`src/rtl/nml_zone_pipeline.sv`:
```
// nml_zone_pipeline: three-phase clocked NML wire stage.
// A 1-bit value captured from the upstream mux is walked through ZONES clock
// zones, one zone per phase step, using internally generated SWITCH/HOLD/RESET
// zone clocking. The far-end zone value is presented with a valid flag.
// Optional build macro: NML_ZONE_STALL_EN adds a `stall` input that freezes the
// phase clocking, the zones and the outputs while high.
module nml_zone_pipeline #(
   parameter int ZONES        = 6,
   parameter int PHASE_CYCLES = 5
) (
   input  logic       clk,
   input  logic       rst_n,
`ifdef NML_ZONE_STALL_EN
   input  logic       stall,
`endif
   input  logic       data_in,
   input  logic       in_valid,
   output logic       in_ack,
   output logic       data_out,
   output logic       out_valid,
   output logic [1:0] phase
);

   localparam int             CW       = (PHASE_CYCLES > 1) ? $clog2(PHASE_CYCLES) : 1;
   localparam logic [CW-1:0]  CYC_LAST = CW'(PHASE_CYCLES - 1);

   typedef enum logic [1:0] {
      ZS_SWITCH = 2'd0,
      ZS_HOLD   = 2'd1,
      ZS_RESET  = 2'd2
   } zone_st_e;

   // Local zone state is the global phase delayed by the zone index, mod 3.
   function automatic zone_st_e zone_state(input logic [1:0] ph, input int k);
      logic [1:0] kk;
      logic [1:0] r;
      kk = 2'(k % 3);
      r  = ph - kk;
      if (ph < kk) r = r - 2'd1;   // mod-4 wrap corrected to mod-3
      return zone_st_e'(r);
   endfunction

   logic [CW-1:0]    cyc_cnt_q, cyc_cnt_d;
   logic [1:0]       ph_q, ph_d;
   logic [ZONES-1:0] val_q, val_d;
   logic [ZONES-1:0] vld_q, vld_d;
   logic             ack_q, ack_d;
   logic             stall_w;
   logic             step_w;
   logic [ZONES-1:0] src_val_w;
   logic [ZONES-1:0] src_vld_w;

`ifdef NML_ZONE_STALL_EN
   assign stall_w = stall;
`else
   assign stall_w = 1'b0;
`endif

   // A step edge is the last cycle of a phase; a stalled step is deferred.
   assign step_w = !stall_w && (cyc_cnt_q == CYC_LAST);

   // Source of each zone when it switches: zone 0 takes the input, others the zone behind.
   assign src_val_w = {val_q[ZONES-2:0], data_in};
   assign src_vld_w = {vld_q[ZONES-2:0], in_valid};

   // Next-state: phase counter, phase index, zone transfers and capture acknowledge.
   always_comb begin
      cyc_cnt_d = cyc_cnt_q;
      ph_d      = ph_q;
      val_d     = val_q;
      vld_d     = vld_q;
      ack_d     = 1'b0;
      if (!stall_w) begin
         cyc_cnt_d = step_w ? '0 : cyc_cnt_q + 1'b1;
      end
      if (step_w) begin
         ph_d = (ph_q == 2'd2) ? 2'd0 : ph_q + 2'd1;
         for (int k = 0; k < ZONES; k++) begin
            case (zone_state(ph_d, k))
               ZS_SWITCH: begin
                  val_d[k] = src_val_w[k];
                  vld_d[k] = src_vld_w[k];
               end
               ZS_RESET: vld_d[k] = 1'b0;
               default:  ;
            endcase
         end
         ack_d = (ph_d == 2'd0) && in_valid;
      end
   end

   // State registers; async reset discards every in-flight bit.
   always_ff @(posedge clk or negedge rst_n) begin
      if (!rst_n) begin
         cyc_cnt_q <= '0;
         ph_q      <= 2'd2;
         val_q     <= '0;
         vld_q     <= '0;
         ack_q     <= 1'b0;
      end else begin
         cyc_cnt_q <= cyc_cnt_d;
         ph_q      <= ph_d;
         val_q     <= val_d;
         vld_q     <= vld_d;
         ack_q     <= ack_d;
      end
   end

   assign in_ack    = ack_q && !stall_w;
   assign data_out  = val_q[ZONES-1];
   assign out_valid = vld_q[ZONES-1] && (zone_state(ph_q, ZONES-1) == ZS_HOLD);
   assign phase     = ph_q;

endmodule

```
`config.mk`:
```
export PLATFORM = asap7
export DESIGN_NAME = nml_zone_pipeline
export DESIGN_NICKNAME = d
export VERILOG_FILES = /design/src/rtl/nml_zone_pipeline.sv
export SDC_FILE = /design/constraint.sdc
export NUM_CORES = 1
export LEC_CHECK = 0
export ABC_AREA = 1
export ABC_CLOCK_PERIOD_IN_PS = 660
export BUFFER_PORTS_ARGS = -buffer_cell BUFx3_ASAP7_75t_R
export CAP_MARGIN = 20
export CELL_PAD_IN_SITES_DETAIL_PLACEMENT = 0
export CELL_PAD_IN_SITES_GLOBAL_PLACEMENT = 1
export CORE_UTILIZATION = 50
export CORNER = TC
export DETAILED_ROUTE_END_ITERATION = 8
export PLACE_DENSITY = 0.92
export SLEW_MARGIN = 5
export SYNTH_ARGS = -nofsm -noshare
export SYNTH_HDL_FRONTEND = slang
export SYNTH_SLANG_ARGS = --single-unit
```
`constraint.sdc`:
```
# times in ps, capacitances in fF
create_clock -name clk -period 660 [get_ports clk]
set_clock_uncertainty 20 [all_clocks]
set_input_delay 66 -clock clk [delete_from_list [all_inputs] [get_ports clk]]
set_output_delay 66 -clock clk [all_outputs]
set_load 5 [all_outputs]
```
==> results.sh, run 1 <==
export IMPL_status="completed"
export IMPL_rsz0062_at_grt="false"
export IMPL_grt_max_degree=19
export IMPL_placed_cells=154
export IMPL_finalCritPeriodShare=0.549
export IMPL_synth_main_ff_cell="DFFASRHQNx1"
export IMPL_synth_common_cells="18 x DFFASRHQNx1, 17 x INVx1, 16 x NAND2x1"
export IMPL_clock_latency_ps=44
export IMPL_synth_compound_area_frac=0.119
export IMPL_drv_cap=0
export IMPL_setup_viol=0
export IMPL_place_detailed_hpwl_um=151
export IMPL_start_util=0.535
export IMPL_seqPwrFrac=0.555
export IMPL_cts_buffer_depth=2
export IMPL_postSynthCellCount=94
export IMPL_synth_cell_types=18
export IMPL_h_tree_depth=1
export IMPL_wl_per_cell_um=1.28
export IMPL_first_global_vias=827
export IMPL_syn_area_per_cell_um2=0.156
export IMPL_worstPathRequired_ps=574
export IMPL_syn_cell_area_um2=14.7
export IMPL_worst_setup_path_type="flop to output pin"
export IMPL_report_final_slew_viol_count=0
export IMPL_gp_congestion=0.458
export IMPL_switching_share=0.303
export IMPL_async_flop_share=1.00
export IMPL_area_growth_pct=15.6
export IMPL_synth_top_area_frac=0.465
export IMPL_viasPerCell=5.13
export IMPL_dieArea_um2=55.0
export IMPL_synthSimpleGateAreaFrac=0.290
export IMPL_worstRegToRegCells=3
export IMPL_start_kind="flop"
export IMPL_dr_wl_m3_um=103
export IMPL_cts_buffers=3
export IMPL_tritoncts="done"
export IMPL_finalHoldViolations=0
export IMPL_synth_fa_ha_area_frac=0
export IMPL_ios=9
export IMPL_hold_path_class="input port to asynchronous set/reset pin"
export IMPL_drive_gt1_frac=0.183
export IMPL_track_usage=0.0483
export IMPL_root_buffer="BUFx2"
export IMPL_startpoint="phase[1]"
export IMPL_clk_pin_slew_worst_paths_ps=29
export IMPL_p_sw_mw=0.0130
export IMPL_fin_total_pwr_mw=0.0427
export IMPL_fin_setup_tns_ps=0
export IMPL_finalCriticalPeriod_ps=362
export IMPL_globalRouteOverflowTotal=0
export IMPL_end_kind="output pin"
export IMPL_synthXorXnorAreaFrac=0.0109
export IMPL_finalNetCount=126
export IMPL_slowest_stage="DFFASRHQNx1"
export IMPL_firstDrtPassIters=2
export IMPL_die_y_um=7.42
export IMPL_endpoint="out_valid"
export IMPL_antenna_cells=0
export IMPL_ys_ff_latch=18
export IMPL_power_leakage_nw=11.4
export IMPL_instances_no_fill=158
export IMPL_cellPowerDensity_mw_per_mm2=2520
export IMPL_totalWireLength_um=203
export IMPL_coreArea_um2=27.4
export IMPL_yosys_warnings=1
export IMPL_yosysMostFrequentCell="DFFASRHQNx1"
export IMPL_timing_rr_start="cyc_cnt_q[0]"
export IMPL_highest_layer="M5"
export IMPL_yosysSeqAreaShare=0.465
export IMPL_cp_arrival_ps=276
export IMPL_power_frac_clock=0.326
export IMPL_max_stage_delay_ps=107
export IMPL_r2r_end="vld_q[2]"
export IMPL_max_freq_mhz=2760
export IMPL_maxSlewHeadroom=0.557
export IMPL_num_vias=811
export IMPL_ff2ff_setup_slack_ps=406
export IMPL_die_width_um=7.42
export IMPL_synth_top_area_cell="DFFASRHQNx1"
export IMPL_route_m4_wl_um=12
export IMPL_drc=0
export IMPL_crit_chain="INVx11, NOR2x2, INVx4, AND3x1, BUFx3"
export IMPL_synth_comb_area_leader="simple AND/OR/NAND/NOR gates"
export IMPL_placement_io_buffers=8
export IMPL_cp_max_fo=9
export IMPL_drtIter0Drc=13
export IMPL_cts_sinks=18
export IMPL_wl_m2_um=81
export IMPL_grt_pass1_wl_um=355
export IMPL_synthTopCellsByArea="DFFASRHQNx1 47%, NAND3x1 13%, OAI21x1 12%"
export IMPL_p_int_mw=0.0298
export IMPL_postRouteAntennaNets=0
export IMPL_worst_pin_slew_ps=142
export IMPL_row_count=19
export IMPL_peakVddDrop_v=0.00129
export IMPL_combinationalPowerShare=0.120
-- placed cells by master (no fill, tap or decap), drive strengths merged --
cell type	instances
OAI21	15
XNOR2	1
AND2	3
OR3	1
BUF	12
INV	20
TIEHI	18
NOR2	2
DFFASRHQN	18
NAND3	12
AND3	1
NAND2	17
-- per-stage QoR --
step / utilization / setup WS [ps] / hold WS, ps / area [um^2]
2_1_floorplan: - / 391 / 19.3 / 15.4
3_3_place_gp: 0.608 / 353 / 47.0 / 16.7
3_5_place_dp: 0.608 / 351 / 47.1 / 16.7
4_1_cts: 0.618 / 297 / 12.5 / 17.0
5_1_grt: 0.618 / 287 / 11.8 / 17.0
6_report: 0.618 / 298 / 12.7 / 17.0
-- per-layer routing --
layer	vias up	track usage
M3	29	0.0934
M7	-	0
M1	321	-
M5	0	0.0177
M2	450	0.111
M4	11	0.0152
M6	0	0
-- critical path: cells and delay by family (launching register included) --
family        cells  cell delay (ps)
buf+inv           3               66
simple gates      2               57
flops             1              107
-- power by group through the flow --
stage | combinational [mW] | sequential [mW] | clock (mW)
floorplan | 0.00345 | 0.0244 | 0
global placement | 0.00499 | 0.0244 | 0
detailed placement | 0.00504 | 0.0244 | 0
CTS | 0.00515 | 0.0237 | 0.0144
global route | 0.00548 | 0.0237 | 0.0152
finish | 0.00512 | 0.0237 | 0.0139
-- how the worst min path moves through the flow --
stage                  start       end
CTS                    rst_n  val_q[2]
global route           rst_n  val_q[2]
floorplan              rst_n  phase[1]
global placement    vld_q[5]  vld_q[5]
detailed placement  vld_q[5]  vld_q[5]
finish                 rst_n  val_q[2]
-- logic make-up (layout without fill, tap and decap cells) --
logic type / count (synthesis) / count (layout)
compound gates: 15 / 15
xor+xnor: 1 / 1
other cells: 1 / 18
flops: 18 / 18
simple gates: 36 / 36
buf+inv: 23 / 32
-- area by class of cell --
class / instances / area [um^2]
timing repair buffer: 9 / 0.773
clock buffer: 3 / 0.219
tie: 18 / 0.787
multi-input combinational: 52 / 6.17
inverter: 20 / 1.08
sequential: 18 / 6.82
tap: 38 / 1.11
fill: 163 / 10.5
-- sequential cells by signal, summed over array words and instances (netlist names) --
name,cells
phase,2
cyc_cnt_q,3
vld_q,6
ack_q,1
val_q,6
-- repair_timing --
item | in CTS | in global routing
setup buffers | 0 | 0
resized for setup | 0 | 0
setup endpoints to repair | 0 | 0
hold buffers | 1 | 0
endpoints found under the hold margin | 17 | 0
Power figures use the tool's default switching activity.
==> run 2: changes to the inputs <==
--- a/config.mk
+++ b/config.mk
@@ -6,15 +6,15 @@
 export NUM_CORES = 1
 export LEC_CHECK = 0
 export ABC_AREA = 1
-export ABC_CLOCK_PERIOD_IN_PS = 660
+export ABC_CLOCK_PERIOD_IN_PS = 351
 export BUFFER_PORTS_ARGS = -buffer_cell BUFx3_ASAP7_75t_R
 export CAP_MARGIN = 20
 export CELL_PAD_IN_SITES_DETAIL_PLACEMENT = 0
 export CELL_PAD_IN_SITES_GLOBAL_PLACEMENT = 1
-export CORE_UTILIZATION = 50
+export CORE_UTILIZATION = 48
 export CORNER = TC
 export DETAILED_ROUTE_END_ITERATION = 8
-export PLACE_DENSITY = 0.92
+export PLACE_DENSITY = 0.89
 export SLEW_MARGIN = 5
 export SYNTH_ARGS = -nofsm -noshare
 export SYNTH_HDL_FRONTEND = slang
==> constraint.sdc (replaced) <==
# times in ps, capacitances in fF
create_clock -name clk -period 351 [get_ports clk]
set_clock_uncertainty 20 [all_clocks]
set_input_delay 35.1 -clock clk [delete_from_list [all_inputs] [get_ports clk]]
set_output_delay 35.1 -clock clk [all_outputs]
set_load 5 [all_outputs]
==> run 2 against run 1 <==
Effect of this change: sequential share of layout area fell by 0.88 points; count of clock-buffer cells in the layout rose by 1; hold slack got worse by 9.9 ps; combinational power rose by 94%; largest cell class unchanged.
==> results.sh, run 2 (synthesis results as in run 1) <==
export IMPL_worstPathRequired_ps=296
export IMPL_drtIter0Drc=21
export IMPL_cp_arrival_ps=284
export IMPL_reg_largest_list="val_q (6), vld_q (6), cyc_cnt_q (3)"
export IMPL_setup_viol=0
export IMPL_crit_family="flip-flops"
export IMPL_grtUsagem4=0.0194
export IMPL_cts_buffers=3
export IMPL_rsz0062_at_grt="false"
export IMPL_totalWireLength_um=207
export IMPL_peakVddDrop_v=0.00356
export IMPL_die_width_um=7.53
export IMPL_place_detailed_hpwl_um=152
export IMPL_grt_util_m3=0.0978
export IMPL_cts_resized=0
export IMPL_max_freq_mhz=2950
export IMPL_row_count=20
export IMPL_slowest_stage="DFFASRHQNx1"
export IMPL_finalCriticalPeriod_ps=339
export IMPL_start_kind="flop"
export IMPL_area_growth_pct=18.2
export IMPL_gp_congestion=0.464
export IMPL_firstDrtPassIters=2
export IMPL_clk_pin_slew_worst_paths_ps=32
export IMPL_grt_max_degree=19
export IMPL_cts_buffer_depth=2
export IMPL_track_usage=0.0524
export IMPL_layout_common_cells="18 x DFFASRHQNx1, 18 x TIEHIx1, 17 x INVx1, 16 x NAND2x1, 15 x OAI21x1"
export IMPL_coreArea_um2=29.5
export IMPL_start_util=0.498
export IMPL_postRouteAntennaNets=0
export IMPL_route_m4_wl_um=14
export IMPL_clock_latency_ps=46
export IMPL_use_m2=0.113
export IMPL_die_y_um=7.53
export IMPL_critPathBufInv=3
export IMPL_dieArea_um2=56.7
export IMPL_viasPerCell=5.05
export IMPL_wl_m2_um=82
export IMPL_placement_io_buffers=8
export IMPL_grt_busiest_layer="M2"
export IMPL_cts_sinks=18
export IMPL_max_stage_delay_ps=109
export IMPL_h_tree_depth=1
export IMPL_drc=0
export IMPL_placed_cells=156
export IMPL_instances_no_fill=163
export IMPL_worst_pin_slew_ps=145
export IMPL_fin_setup_tns_ps=0
export IMPL_final_util=0.589
export IMPL_worst_setup_path_type="flop to output pin"
export IMPL_status="completed"
export IMPL_cellPowerDensity_mw_per_mm2=5290
export IMPL_power_leakage_nw=11.7
export IMPL_finalNetCount=128
export IMPL_maxSlewHeadroom=0.548
export IMPL_wl_per_cell_um=1.27
export IMPL_end_kind="output pin"
export IMPL_ios=9
export IMPL_antenna_cells=0
export IMPL_tritoncts="done"
export IMPL_cp_max_fo=9
export IMPL_globalRouteOverflowTotal=0
export IMPL_root_buffer="BUFx2"
export IMPL_hold_path_class="input port to asynchronous set/reset pin"
export IMPL_nFillCells=169
export IMPL_num_vias=823
export IMPL_dr_wl_m3_um=102
export IMPL_finalHoldViolations=0
export IMPL_drive_gt1_frac=0.203
export IMPL_report_final_slew_viol_count=0
export IMPL_finalCritPeriodShare=0.967
export IMPL_crit_chain="INVx11, NOR2x2, INVx4, AND3x1, BUFx3"
export IMPL_drv_cap=0
export IMPL_first_global_vias=820
export IMPL_grt_pass1_wl_um=373
==> run 2: cell types whose count changed in the layout (fill, tap and decap cells not counted) <==
cell / delta
BUFx2: +2
BUFx8: +1
==> run 2: power by group <==
part	switching, mW	total (mW)	internal, mW
Sequential	0.000485	0.0445	0.0440
Clock	0.0190	0.0373	0.0183
Combinational	0.00669	0.00994	0.00324
==> run 2: final timing paths <==
| kind | start | endpoint | slack [ps] | cells after the start |
|---|---|---|---|---|
| worst max-delay path | phase[1] | out_valid | 12 | 5 |
| worst min-delay path | rst_n | phase[0] | 3 | 3 |
| worst max register to register | cyc_cnt_q[0] | vld_q[3] | 93 | 3 |
| worst min register to register | vld_q[0] | vld_q[0] | 46 | 3 |
| max in group asynchronous | rst_n | phase[1] | 261 | 3 |
| min in group clk | data_in | val_q[0] | 4 | 4 |
==> run 2: metal layers <==
layer	up-vias	share of wire
M3	25	0.49
M2	464	0.40
M4	8	0.068
M5	0	0.039
M7	-	0
M1	326	-
M6	0	0
==> run 2: worst min-delay path: stages <==
cell	delay (ps)
BUFx2	13
BUFx3	15
BUFx2	43
==> run 2: final cells by class <==
| cell class | instances | area, um^2 | area share |
|---|---|---|---|
| Clock buffer | 4 | 0.394 | 0.0227 |
| Inverter | 20 | 1.08 | 0.0622 |
| Multi-Input combinational cell | 52 | 6.17 | 0.356 |
| Sequential cell | 18 | 6.82 | 0.394 |
| Tap cell | 40 | 1.17 | 0.0673 |
| Tie cell | 18 | 0.787 | 0.0454 |
| Timing Repair Buffer | 11 | 0.919 | 0.0530 |
==> run 2: through the flow <==
step / worst slack [ps] / power [mW] / instance area (um^2) / hold WS [ps]
finish: 11.5 / 0.0918 / 17.3 / 2.81
global route: 2.44 / 0.0953 / 17.3 / 1.33
CTS: 13.2 / 0.0923 / 17.3 / 2.60
detailed placement: 71.0 / 0.0553 / 16.7 / 20.3
global placement: 74.5 / 0.0552 / 16.7 / 20.1
floorplan: 113 / 0.0523 / 15.4 / -11.6
==> run 2: repair_timing <==
action,4_1_cts,5_1_grt
hold buffers,3,0
hold endpoints to repair,19,0
setup buffers,0,0
